[src/rtl/ram_burst_reader.sv]
// Burst read sequencer for a 1-cycle-latency RAM read port: issues one address per
// cycle under a 2-entry credit limit and streams the returned words as valid/ready.
module ram_burst_reader #(
  parameter int WORDS = 256,
  parameter int DW    = 8,
  parameter int AW    = $clog2(WORDS)
) (
  input  logic          clk,
  input  logic          rst_n,
  input  logic          cmd_valid,
  output logic          cmd_ready,
  input  logic [AW-1:0] cmd_addr,
  input  logic [AW-1:0] cmd_len,
  output logic [AW-1:0] ram_addr,
  input  logic [DW-1:0] ram_qout,
  output logic          out_valid,
  input  logic          out_ready,
  output logic [DW-1:0] out_data,
  output logic          out_last,
  output logic          busy
);

  localparam logic [AW-1:0] LAST_ADDR = AW'(WORDS - 1);
  localparam logic [AW:0]   ONE_BEAT  = (AW+1)'(1);

  typedef enum logic {
    IDLE,
    READ
  } state_t;

  state_t        state_q, state_d;
  logic [AW-1:0] addr_ctr_q, addr_ctr_d;
  logic [AW:0]   issue_left_q, issue_left_d;
  logic [AW:0]   pop_left_q, pop_left_d;
  logic          inflight_q;
  logic [DW-1:0] buf_q [2];
  logic          wr_ptr_q, rd_ptr_q;
  logic [1:0]    count_q, count_d;

  logic          cmd_fire, issue, push, pop;
  logic [2:0]    credit_used, credit_limit;

  assign cmd_ready = (state_q == IDLE);
  assign busy      = (state_q == READ);
  assign cmd_fire  = cmd_valid && cmd_ready;
  assign ram_addr  = addr_ctr_q;

  assign out_valid = (count_q != 2'd0);
  assign out_data  = buf_q[rd_ptr_q];
  assign out_last  = out_valid && (pop_left_q == ONE_BEAT);
  assign pop       = out_valid && out_ready;
  assign push      = inflight_q;

  // Credit: buffered + in-flight words after this cycle's pop must stay below 2,
  // written as used < 2 + pop to avoid an unsigned underflow.
  assign credit_used  = {1'b0, count_q} + {2'b00, inflight_q};
  assign credit_limit = 3'd2 + {2'b00, pop};
  assign issue = (state_q == READ) && (issue_left_q != '0) && (credit_used < credit_limit);

  always_comb begin
    state_d      = state_q;
    addr_ctr_d   = addr_ctr_q;
    issue_left_d = issue_left_q;
    pop_left_d   = pop_left_q;
    case (state_q)
      IDLE: begin
        if (cmd_fire) begin
          state_d      = READ;
          addr_ctr_d   = cmd_addr;
          issue_left_d = {1'b0, cmd_len} + ONE_BEAT;
          pop_left_d   = {1'b0, cmd_len} + ONE_BEAT;
        end
      end
      READ: begin
        if (issue) begin
          issue_left_d = issue_left_q - ONE_BEAT;
          addr_ctr_d   = (addr_ctr_q == LAST_ADDR) ? '0 : addr_ctr_q + AW'(1);
        end
        if (pop) begin
          pop_left_d = pop_left_q - ONE_BEAT;
          if (pop_left_q == ONE_BEAT) state_d = IDLE;
        end
      end
      default: state_d = IDLE;
    endcase
  end

  always_comb begin
    count_d = count_q;
    if (push && !pop)      count_d = count_q + 2'd1;
    else if (!push && pop) count_d = count_q - 2'd1;
  end

  always_ff @(posedge clk or negedge rst_n) begin
    if (!rst_n) begin
      state_q      <= IDLE;
      addr_ctr_q   <= '0;
      issue_left_q <= '0;
      pop_left_q   <= '0;
    end else begin
      state_q      <= state_d;
      addr_ctr_q   <= addr_ctr_d;
      issue_left_q <= issue_left_d;
      pop_left_q   <= pop_left_d;
    end
  end

  always_ff @(posedge clk or negedge rst_n) begin
    if (!rst_n) begin
      buf_q[0]   <= '0;
      buf_q[1]   <= '0;
      wr_ptr_q   <= 1'b0;
      rd_ptr_q   <= 1'b0;
      count_q    <= '0;
      inflight_q <= 1'b0;
    end else begin
      inflight_q <= issue;
      if (push) begin
        buf_q[wr_ptr_q] <= ram_qout;
        wr_ptr_q        <= ~wr_ptr_q;
      end
      if (pop) rd_ptr_q <= ~rd_ptr_q;
      count_q <= count_d;
    end
  end

  a_cmd_addr_legal: assert property (@(posedge clk) disable iff (!rst_n)
    cmd_fire |-> (int'(cmd_addr) < WORDS));

endmodule

[config.mk]
export PLATFORM = ihp-sg13g2
export DESIGN_NAME = ram_burst_reader
export DESIGN_NICKNAME = d
export VERILOG_FILES = /design/src/rtl/ram_burst_reader.sv
export SDC_FILE = /design/constraint.sdc
export NUM_CORES = 1
export LEC_CHECK = 0
export ABC_AREA = 1
export BUFFER_PORTS_ARGS = -buffer_cell sg13g2_buf_2
export CAP_MARGIN = 20
export CORE_ASPECT_RATIO = 0.9
export CORE_UTILIZATION = 52
export CTS_BUF_LIST = sg13g2_buf_8
export DETAILED_ROUTE_END_ITERATION = 12
export GPL_TIMING_DRIVEN = 0
export PLACE_DENSITY = 0.8
export SYNTH_ARGS = -nofsm -noshare
export SYNTH_HDL_FRONTEND = slang
export SYNTH_SLANG_ARGS = --single-unit
[constraint.sdc]
create_clock -name clk -period 1.25 [get_ports clk]
set_clock_uncertainty 0.05 [all_clocks]
set_input_delay 0.125 -clock clk [delete_from_list [all_inputs] [get_ports clk]]
set_output_delay 0.125 -clock clk [all_outputs]
set_load 0.05 [all_outputs]
==> results.txt, run 1 <==
Max Cap Viol -> 0
Final net count -> 461
RR Startpoint -> issue_left_q[0]
Routed wire per std cell -> 23.3 µm
Final Util -> 69.0%
DRT Pass-1 Iters -> 4
Synth-to-Final Area Change -> 25.7%
Pin count of the biggest net entering global routing -> 9
Fin crit period -> 1.40 ns
Clock tree buffer depth -> 2
I/O Buffers -> 47
Syn nets -> 361
Initial core utilization -> 54.9%
Class of the most critical setup path -> flip-flop to flip-flop
First-pass GRT wire length -> 15500 µm
RSZ-0062 raised after global routing -> yes
RR Endpoint -> ram_addr[6]
Reg clk slew, reported paths -> 0.03 ns
Achievable frequency -> 713 MHz
Top cells by count, synth -> nand2_1, dfrbpq_1, inv_1
Bufs and invs on worst path -> 3
DRC -> 0
Root Driver -> buf_8
CP Max Fanout -> 8
Tap Cells -> 0
Final Hold Viols -> 0
Die X -> 137 µm
Synth Warn # -> 1
Cell family with most CP delay -> simple AND/OR/NAND/NOR gates
Vias -> 2580
Crit path top cell by count -> nand2_2
Cell-by-cell trace of the critical path -> nor2_2 > nand4_1 > nor3_2 > nand3_1 > nand3_1 > buf_8 > nand2_2 > buf_8 > buf_16 > nand2_2 > nand2_2
Register-to-Register Path Depth -> 11
Tot Pwr -> 0.00745 W
Slew @ Worst Pin -> 0.253 ns
Busiest grt layer -> Metal2
Period utilization -> 112%
Yosys reg bits -> 48
Cts-stage hold buffer count -> 0
Metal4 usage -> 0.720%
CTS Sinks -> 48
Pwr/cell area -> 1230 nW/µm²
H-Tree Depth -> 3
Worst R2R Setup Slack -> -0.15 ns
Worst setup margin -> -0.153 ns
Syn_area_per_cell -> 14.5 µm²
Metal3 usage -> 12.0%
WHS Path Cells -> 3
Core area -> 8810 µm²
Hold Path Sink -> buf_q[0]
Max-fanout violation count -> 0
Yosys cell types -> 27
Die Y -> 126 µm
Dpl hpwl -> 7300 µm
Worst setup SP type -> flip-flop
P_sw -> 0.00248 W
Total global routing overflow -> 0
Gpl congestion -> 0.484
Post-Syn Instances -> 333
Worst-skew pair later-pin latency -> 0.17 ns
Pint -> 0.00497 W
Worst Setup End Kind -> flip-flop
Antenna Nets Post-Route -> 0
Vias in the first global route -> 2567
Sw Share -> 33.3%
Violated checks -> setup timing
Mapped Area -> 4830 µm²
Initial antenna violation count -> 0
Worst relative slew slack -> 89.9%
Fraction of layout cells with a size suffix above 1 -> 23.7%
I/O Pins -> 48
CTS tree -> done
Metal2 GRT Util -> 20.1%
CP max stage delay -> 0.19 ns
Top post-synthesis cells by area -> dfrbpq_1, nand2_1, o21ai_1
Lkg Pwr -> 215 nW
Iter 0 DRT Violations -> 200
Fillers -> 410
Most frequent cell after synthesis -> nand2_1
WP data arrival -> 1.41 ns
Hold path start -> ram_qout[0]
Worst vdd ir -> 8.27 mV
Hold Crit Class -> input port to flip-flop
Worst hold slack -> 0.0913 ns
Ant diodes -> 0
Required @ worst endpoint -> 1.25 ns
CP max stage cell -> dfrbpq_2
Via density -> 5.89
Post-synth top flop -> dfrbpq_1
Die area -> 17300 µm²
Combinational share of power -> 41.7%
Final setup fails -> 17
Critical Path Stages -> 11
Post-synthesis sequential area ratio -> 48.7%
Num rows -> 23
DRT Wirelength -> 10200 µm
Status -> finished, violations left
Power share of the sequential group -> 45.6%
GR Util All Layers -> 7.99%
Cell taking the most area after synthesis -> dfrbpq_1
TritonCTS Buffers -> 9
Share of the synthesized area in the top cell type -> 48.7%
Clock share of power -> 12.7%
Fin. max-slew vios -> 0
## layout make-up
cell class              instances  area, µm²  area share, %
plain buffers                  10        107           1.76
flip-flops and latches         48       2360           38.9
inverters                      35        198           3.26
clock inverters                 7       38.1          0.627
clock buffers                   9        212           3.50
repair buffers                 91        896           14.8
multi-input cells             238       2260           37.2
## sequential cells by signal, summed over array words and instances (netlist names)
signal and flops:
buf_q 16, issue_left_q 9, pop_left_q 9, ram_addr 8, count_q 2, busy 1, inflight_q 1, rd_ptr_q 1
wr_ptr_q 1
## cell usage in the layout (no fill, tap or decap), drive strengths merged
master  instances
nor3            7
inv            42
and2            1
dfrbpq         48
mux2            8
a21o            3
nor4            1
xor2            3
a21oi          26
a22oi           3
nand2b         10
nand4           2
o21ai          33
nand3          30
or2             1
buf           110
nor2b           7
nand2          69
xnor2          10
nor2           24
## worst register-to-register path, delay by kind of cell, from the launching register on
kind	cells	stage delay, ns
flops	1	0.19
simple gates	8	0.78
buf+inv	3	0.27
## logic make-up after synthesis
family / after synthesis / share of synthesized area, %
flops: 48 / 48.7
compound gates: 65 / 12.5
mux: 8 / 3.01
xor+xnor: 13 / 3.91
buf+inv: 47 / 6.31
simple gates: 152 / 25.5
## layer usage
metal | vias to the layer above | wire length, µm | part of all wire [%]
Metal1 | 1332 | - | -
Metal2 | 1150 | 5360 | 53
Metal3 | 98 | 4260 | 42
Metal4 | 0 | 578 | 5.7
Metal5 | - | 0 | 0
## power groups by stage
stage | combinational [W] | clock, W | sequential, W
3_5_place_dp | 0.00259 | 0 | 0.00339
5_1_grt | 0.00337 | 0.00101 | 0.00345
3_3_place_gp | 0.00245 | 0 | 0.00337
4_1_cts | 0.00288 | 0.000950 | 0.00338
2_1_floorplan | 0.00180 | 0 | 0.00346
6_report | 0.00311 | 0.000947 | 0.00340
## through the flow
| step | setup TNS, ns | setup WS [ns] | cell area, µm² | std cells |
|---|---|---|---|---|
| finish | -1.95 | -0.153 | 6070 | 438 |
| global route | -3.99 | -0.265 | 6070 | 438 |
| CTS | -1.08 | -0.0768 | 5930 | 431 |
| detailed placement | -10.64 | -0.695 | 5430 | 402 |
| global placement | -3.67 | -0.252 | 5270 | 380 |
| floorplan | -0.573 | -0.0546 | 4850 | 333 |
## worst max path at each step
stage / startpoint / end / slack [ns]
after global placement: issue_left_q[0] / issue_left_q[2] / -0.25
after detailed placement: issue_left_q[0] / ram_addr[6] / -0.69
final: issue_left_q[0] / ram_addr[6] / -0.15
after CTS: issue_left_q[1] / issue_left_q[1] / -0.08
after floorplan: issue_left_q[0] / ram_addr[4] / -0.05
after global routing: issue_left_q[0] / ram_addr[6] / -0.26
## timing repair
action | CTS | global route
setup endpoints to repair | 29 | 27
endpoints found under the hold margin | 0 | 0
gates resized for setup | 33 | 20
setup buffers | 17 | 11
pin swaps | 4 | 10
Power figures use the tool's default switching activity.
==> run 2: changes to the inputs <==
--- a/config.mk
+++ b/config.mk
@@ -9,6 +9,7 @@
 export BUFFER_PORTS_ARGS = -buffer_cell sg13g2_buf_2
 export CAP_MARGIN = 20
 export CORE_ASPECT_RATIO = 0.9
+export CORE_MARGIN = 24
 export CORE_UTILIZATION = 52
 export CTS_BUF_LIST = sg13g2_buf_8
 export DETAILED_ROUTE_END_ITERATION = 12
==> run 2 against run 1 <==
The run still ends with setup timing unresolved; critical path type unchanged; worst setup slack better by 0.031 ns; sequential power about the same; first-iteration DRC count is 32% lower.
==> results.txt, run 2 (synthesis gave the netlist of run 1 again) <==
Pin count of the biggest net entering global routing -> 9 (unchanged)
DRC -> 0 (unchanged)
Fin. max-slew vios -> 0 (unchanged)
Biggest regs -> buf_q (16), issue_left_q (9), pop_left_q (9)
DRT Pass-1 Iters -> 4 (unchanged)
Worst-skew pair later-pin latency -> 0.18 ns (about the same)
Tap Cells -> 0 (unchanged)
Via density -> 5.85 (-0.74%)
Status -> finished, violations left
Fillers -> 410 (unchanged)
Pwr/cell area -> 1230 nW/µm² (about the same)
Violated checks -> setup timing
H-Tree Depth -> 3 (unchanged)
GR Util All Layers -> 6.86% (-1.1 points)
Final net count -> 460 (-0.22%)
Worst vdd ir -> 18.6 mV (+130%)
Max-fanout violation count -> 0 (unchanged)
DR WL Metal3 -> 4280 µm (+0.40%)
Gpl congestion -> 0.477 (-1.4%)
CTS Sinks -> 48 (unchanged)
Combinational share of power -> 41.5% (-0.2 points)
Largest Register -> buf_q
Lkg Pwr -> 216 nW (+0.19%)
CTS tree -> done
CP Max Fanout -> 8 (unchanged)
Period utilization -> 110% (-2.5 points)
Iter 0 DRT Violations -> 137 (-32%)
Commonest non-fill, non-tap cell in the layout -> nand2_1
Die X -> 150 µm (+9.5%)
Num rows -> 23 (unchanged)
Routed wire per std cell -> 23.5 µm (+0.88%)
Post-route cell area -> 6070 µm² (about the same)
Power share of the sequential group -> 45.6% (about the same)
Placed instance count -> 403 (+0.25%)
Worst setup SP type -> flip-flop
First-pass GRT wire length -> 16100 µm (+4.0%)
Slew @ Worst Pin -> 0.244 ns (-0.00848 ns)
Fraction of layout cells with a size suffix above 1 -> 24.5% (+0.74 points)
Synth-to-Final Area Change -> 25.7% (about the same)
Vias -> 2555 (-0.97%)
Total global routing overflow -> 0 (unchanged)
Final Hold Viols -> 0 (unchanged)
Final std cells w/o fill -> 437 (-0.23%)
Metal2 Wirelength -> 5510 µm (+2.9%)
Required @ worst endpoint -> 1.26 ns (about the same)
Clock tree buffer depth -> 2 (unchanged)
Vias in the first global route -> 2605 (+1.5%)
Initial core utilization -> 54.9% (unchanged)
Max Cap Viol -> 0 (unchanged)
Most frequent cells in the layout -> nand2_1, buf_2, dfrbpq_1, inv_1, buf_1
Sw Share -> 33.2% (-0.078 points)
Root Driver -> buf_8
Dpl hpwl -> 7660 µm (+5.0%)
Dpl cell area -> 5440 µm² (+0.13%)
Ant diodes -> 0 (unchanged)
Hold Crit Class -> input port to flip-flop
P_sw -> 0.00247 W (-0.36%)
Reg clk slew, reported paths -> 0.03 ns (about the same)
Max reg flops -> 16 (unchanged)
Worst Setup End Kind -> flip-flop
TritonCTS Buffers -> 9 (unchanged)
Worst setup margin -> -0.122 ns (+0.0311 ns)
Fin crit period -> 1.37 ns (-0.0311 ns)
Routed wl Metal4 -> 457 µm (-21%)
I/O Buffers -> 47 (unchanged)
Worst relative slew slack -> 90.3% (+0.34 points)
Clock share of power -> 12.9% (+0.2 points)
Core area -> 8810 µm² (unchanged)
Class of the most critical setup path -> flip-flop to flip-flop
WP data arrival -> 1.38 ns (-0.03 ns)
Final setup fails -> 17 (unchanged)
Pint -> 0.00497 W (about the same)
RSZ-0062 raised after global routing -> yes
Die area -> 20900 µm² (+21%)
Die Y -> 139 µm (+10%)
I/O Pins -> 48 (unchanged)
DRT Wirelength -> 10300 µm (+0.65%)
Antenna Nets Post-Route -> 0 (unchanged)
Initial antenna violation count -> 0 (unchanged)
Achievable frequency -> 729 MHz (+2.3%)
## run 2: cell types whose count changed in the layout (fill, tap and decap cells not counted), sizes merged
cell,delta
buf,-1
## run 2: stage by stage
stage                     util (%)  power (W)  setup TNS (ns)  hold WS (ns)  setup slack [ns]
after floorplan                  -    0.00526          -0.573         0.172           -0.0546
after global placement        59.9    0.00583           -3.56         0.218            -0.251
after detailed placement      61.8    0.00600          -10.45         0.230            -0.717
after CTS                     68.1    0.00733           -1.77        0.0786            -0.121
after global routing          68.9    0.00787           -3.12        0.0775            -0.209
final                         68.9    0.00744           -1.56        0.0925            -0.122
## run 2: final timing paths
check | slack, ns | from | end | cells after the start
setup / recovery | -0.12 | issue_left_q[0] | ram_addr[7] | 11
hold / removal | 0.09 | ram_qout[7] | buf_q[7] | 3
setup reg to reg | -0.12 | issue_left_q[0] | ram_addr[7] | 11
hold reg to reg | 0.24 | wr_ptr_q | wr_ptr_q | 1
max in group asynchronous | 0.23 | rst_n | ram_addr[0] | 5
min in group asynchronous | 0.23 | rst_n | pop_left_q[7] | 2
## run 2: final cells by class
class / count / area [µm²] / share of cell area (%)
multi-input cells: 238 / 2260 / 37.2
flip-flops and latches: 48 / 2360 / 38.9
inverters: 35 / 200 / 3.29
clock inverters: 7 / 38.1 / 0.628
clock buffers: 9 / 212 / 3.50
plain buffers: 11 / 118 / 1.94
repair buffers: 89 / 882 / 14.5
## run 2: repair_timing
| action | in CTS | in global routing |
|---|---|---|
| pin swaps | 10 | 9 |
| gates resized for setup | 36 | 20 |
| gates cloned | 0 | 0 |
| hold buffers | 0 | 0 |
| endpoints found under the setup margin | 27 | 34 |
| setup buffers | 21 | 2 |
## run 2: worst max-delay path: stages, from the launching register on
cell      delay [ns]
dfrbpq_2        0.19
nor2_2          0.06
nand4_1         0.15
nor3_2          0.13
nand3_1         0.13
nand3_1         0.11
buf_8           0.10
nand2_2         0.07
buf_8           0.10
buf_16          0.08
nand2_2         0.03
nand2_2         0.05
## run 2: metal layers
layer	vias up	track usage (%)	part of all wire (%)
Metal1	1332	-	-
Metal2	1142	17.3	54
Metal3	79	10.7	42
Metal4	2	0.109	4.5
Metal5	-	0	0.15
## run 2: power groups by stage
stage                     clock, W  sequential [W]  combinational (W)
after global routing       0.00105         0.00345            0.00336
after CTS                 0.000974         0.00338            0.00297
after global placement           0         0.00337            0.00246
after floorplan                  0         0.00346            0.00180
after detailed placement         0         0.00339            0.00261
final                     0.000957         0.00340            0.00309
==> run 3: changes to the inputs <==
--- a/config.mk
+++ b/config.mk
@@ -14,7 +14,8 @@
 export CTS_BUF_LIST = sg13g2_buf_8
 export DETAILED_ROUTE_END_ITERATION = 12
 export GPL_TIMING_DRIVEN = 0
-export PLACE_DENSITY = 0.8
+export PLACE_DENSITY = 0.89
+export SLEW_MARGIN = 5
 export SYNTH_ARGS = -nofsm -noshare
 export SYNTH_HDL_FRONTEND = slang
 export SYNTH_SLANG_ARGS = --single-unit
==> run 3 against run 2 <==
The flow still finishes with violations (setup timing); wire length rose by 6.6%; cell count fell by 0.23%; non-clock buffer count rose by 1; first-iteration DRC count rose by 100%; critical path type unchanged.
==> results.txt, run 3 (synthesis gave the netlist of run 1 again) <==
Worst Setup End Kind -> flip-flop
Total global routing overflow -> 0 (unchanged)
Tap Cells -> 0 (unchanged)
Crit path top cell by count -> nand2_2
Final Hold Viols -> 0 (unchanged)
Worst setup SP type -> flip-flop
Final setup fails -> 17 (unchanged)
Routed wire per std cell -> 25.1 µm (+6.9%)
Cell-by-cell trace of the critical path -> nor2_2 > nand4_1 > buf_2 > nor3_2 > nand3_1 > nand3_1 > buf_8 > buf_16 > nand2_2 > buf_8 > buf_16 > nand2_2 > nand2_2
RR Endpoint -> issue_left_q[2]
Achievable frequency -> 698 MHz (-4.3%)
Fillers -> 366 (-11%)
GR Util All Layers -> 7.17% (+0.31 points)
Period utilization -> 115% (+4.9 points)
Fraction of layout cells with a size suffix above 1 -> 25.7% (+1.2 points)
Die X -> 150 µm (unchanged)
Final Util -> 69.4% (+0.43 points)
Via density -> 5.98 (+2.3%)
Num rows -> 23 (unchanged)
DRC -> 0 (unchanged)
Biggest regs -> buf_q (16), issue_left_q (9), pop_left_q (9)
DRT Pass-1 Iters -> 4 (unchanged)
FF/Latch Area -> 2370 µm² (about the same)
Multi-input gate area -> 2270 µm² (+0.64%)
Worst hold slack -> 0.0972 ns (+0.00478 ns)
Clock tree buffer depth -> 2 (unchanged)
Initial core utilization -> 54.9% (unchanged)
Pwr/cell area -> 1240 nW/µm² (+1.5%)
CTS tree -> done
Fin. max-slew vios -> 0 (unchanged)
Max reg flops -> 16 (unchanged)
Lkg Pwr -> 223 nW (+3.2%)
Register-to-Register Path Depth -> 13 (+2)
Largest Register -> buf_q
Synth-to-Final Area Change -> 26.5%
Pin count of the biggest net entering global routing -> 9 (unchanged)
Die area -> 20900 µm² (unchanged)
Placed instance count -> 403 (unchanged)
Worst vdd ir -> 16.2 mV (-13%)
Final std cells w/o fill -> 436 (-0.23%)
H-Tree Depth -> 3 (unchanged)
DRT Wirelength -> 10900 µm (+6.6%)
Dpl ws -> -0.745 ns (-0.0285 ns)
Slew @ Worst Pin -> 0.241 ns (-0.00317 ns)
Most frequent cells in the layout -> buf_2, nand2_1, dfrbpq_1, buf_1, inv_1
Critical Path Stages -> 13 (+2)
Core area -> 8810 µm² (unchanged)
Antenna Nets Post-Route -> 0 (unchanged)
Worst-skew pair later-pin latency -> 0.17 ns (about the same)
TritonCTS Buffers -> 9 (unchanged)
Vias -> 2609 (+2.1%)
Final net count -> 461 (+0.22%)
WP data arrival -> 1.44 ns (+0.06 ns)
Worst setup margin -> -0.183 ns (-0.0611 ns)
First-pass GRT wire length -> 17100 µm (+6.4%)
Iter 0 DRT Violations -> 275 (+100%)
Hold Crit Class -> input port to flip-flop
CP Max Fanout -> 8 (unchanged)
Fin crit period -> 1.43 ns (+0.0611 ns)
Tot Pwr -> 0.00761 W (+2.2%)
Bufs and invs on worst path -> 5 (+2)
Reg clk slew, reported paths -> 0.03 ns (about the same)
Class of the most critical setup path -> flip-flop to flip-flop
Vias in the first global route -> 2632 (+1.0%)
RSZ-0062 raised after global routing -> yes
Max-fanout violation count -> 0 (unchanged)
Initial antenna violation count -> 0 (unchanged)
Worst R2R Setup Slack -> -0.18 ns (-0.06 ns)
Cts-stage hold buffer count -> 0 (unchanged)
CTS Sinks -> 48 (unchanged)
I/O Pins -> 48 (unchanged)
Commonest non-fill, non-tap cell in the layout -> buf_2
Ant diodes -> 0 (unchanged)
Status -> finished, violations left
CP max stage cell -> dfrbpq_2
Gpl congestion -> 0.476 (-0.29%)
Die Y -> 139 µm (unchanged)
Root Driver -> buf_8
Critical Path Sink -> issue_left_q[2]
Max Cap Viol -> 0 (unchanged)
Required @ worst endpoint -> 1.26 ns (about the same)
Cell family with most CP delay -> simple AND/OR/NAND/NOR gates
RR Startpoint -> issue_left_q[1]
Worst Setup SP -> issue_left_q[1]
CP max stage delay -> 0.19 ns (about the same)
Worst relative slew slack -> 90.4% (+0.13 points)
Violated checks -> setup timing
Dpl hpwl -> 8040 µm (+4.9%)
I/O Buffers -> 47 (unchanged)
[run 3: cell count changes in the layout (fill, tap and decap cells not counted), sizes merged]
| cell | before | now |
|---|---|---|
| buf | 109 | 110 |
| inv | 42 | 40 |
[run 3: cell type report]
type	count	area share, %
sequential	48	38.7
multi-input combinational	238	37.2
timing repair buffer	90	14.8
clock buffer	9	3.47
inverter	35	3.24
buffer	11	2.17
clock inverter	5	0.446
[run 3: routing by layer]
| layer | GRT usage, % | part of all wire, % | wire length [µm] |
|---|---|---|---|
| Metal5 | 0 | 0.018 | 2 |
| Metal4 | 0.304 | 6.7 | 734 |
| Metal3 | 10.0 | 39 | 4280 |
| Metal2 | 19.4 | 54 | 5930 |
[run 3: worst register-to-register path: cells and delay by family (launching register included)]
family | cells | stage delay [ns]
DFF | 1 | 0.19
and+or+nand+nor | 8 | 0.64
buffers and inverters | 5 | 0.45
[run 3: power breakdown]
part / switching [W] / internal (W) / total, W
Combinational: 0.00181 / 0.00143 / 0.00324
Sequential: 0.000339 / 0.00308 / 0.00342
Clock: 0.000401 / 0.000542 / 0.000943
[run 3: through the flow]
step	area (µm²)	setup TNS, ns
final	6110	-2.64
after global routing	6110	-4.46
after CTS	5990	-2.76
after detailed placement	5440	-10.62
after global placement	5270	-3.35
after floorplan	4850	-0.573
[run 3: worst min-delay path by stage]
stage	startpoint	depth (start not counted)	slack (ns)	end
detailed placement	buf_q[10]	2	0.23	buf_q[10]
global placement	wr_ptr_q	1	0.22	wr_ptr_q
floorplan	rst_n	0	0.17	buf_q[0]
CTS	ram_qout[7]	3	0.09	buf_q[15]
finish	ram_qout[7]	3	0.1	buf_q[7]
global route	ram_qout[5]	3	0.09	buf_q[13]
[run 3: timing repair]
| action | CTS | global route |
|---|---|---|
| setup buffers | 17 | 7 |
| gates cloned | 0 | 0 |
| endpoints found under the setup margin | 27 | 32 |
| resized for setup | 34 | 24 |
| pin swaps | 7 | 7 |
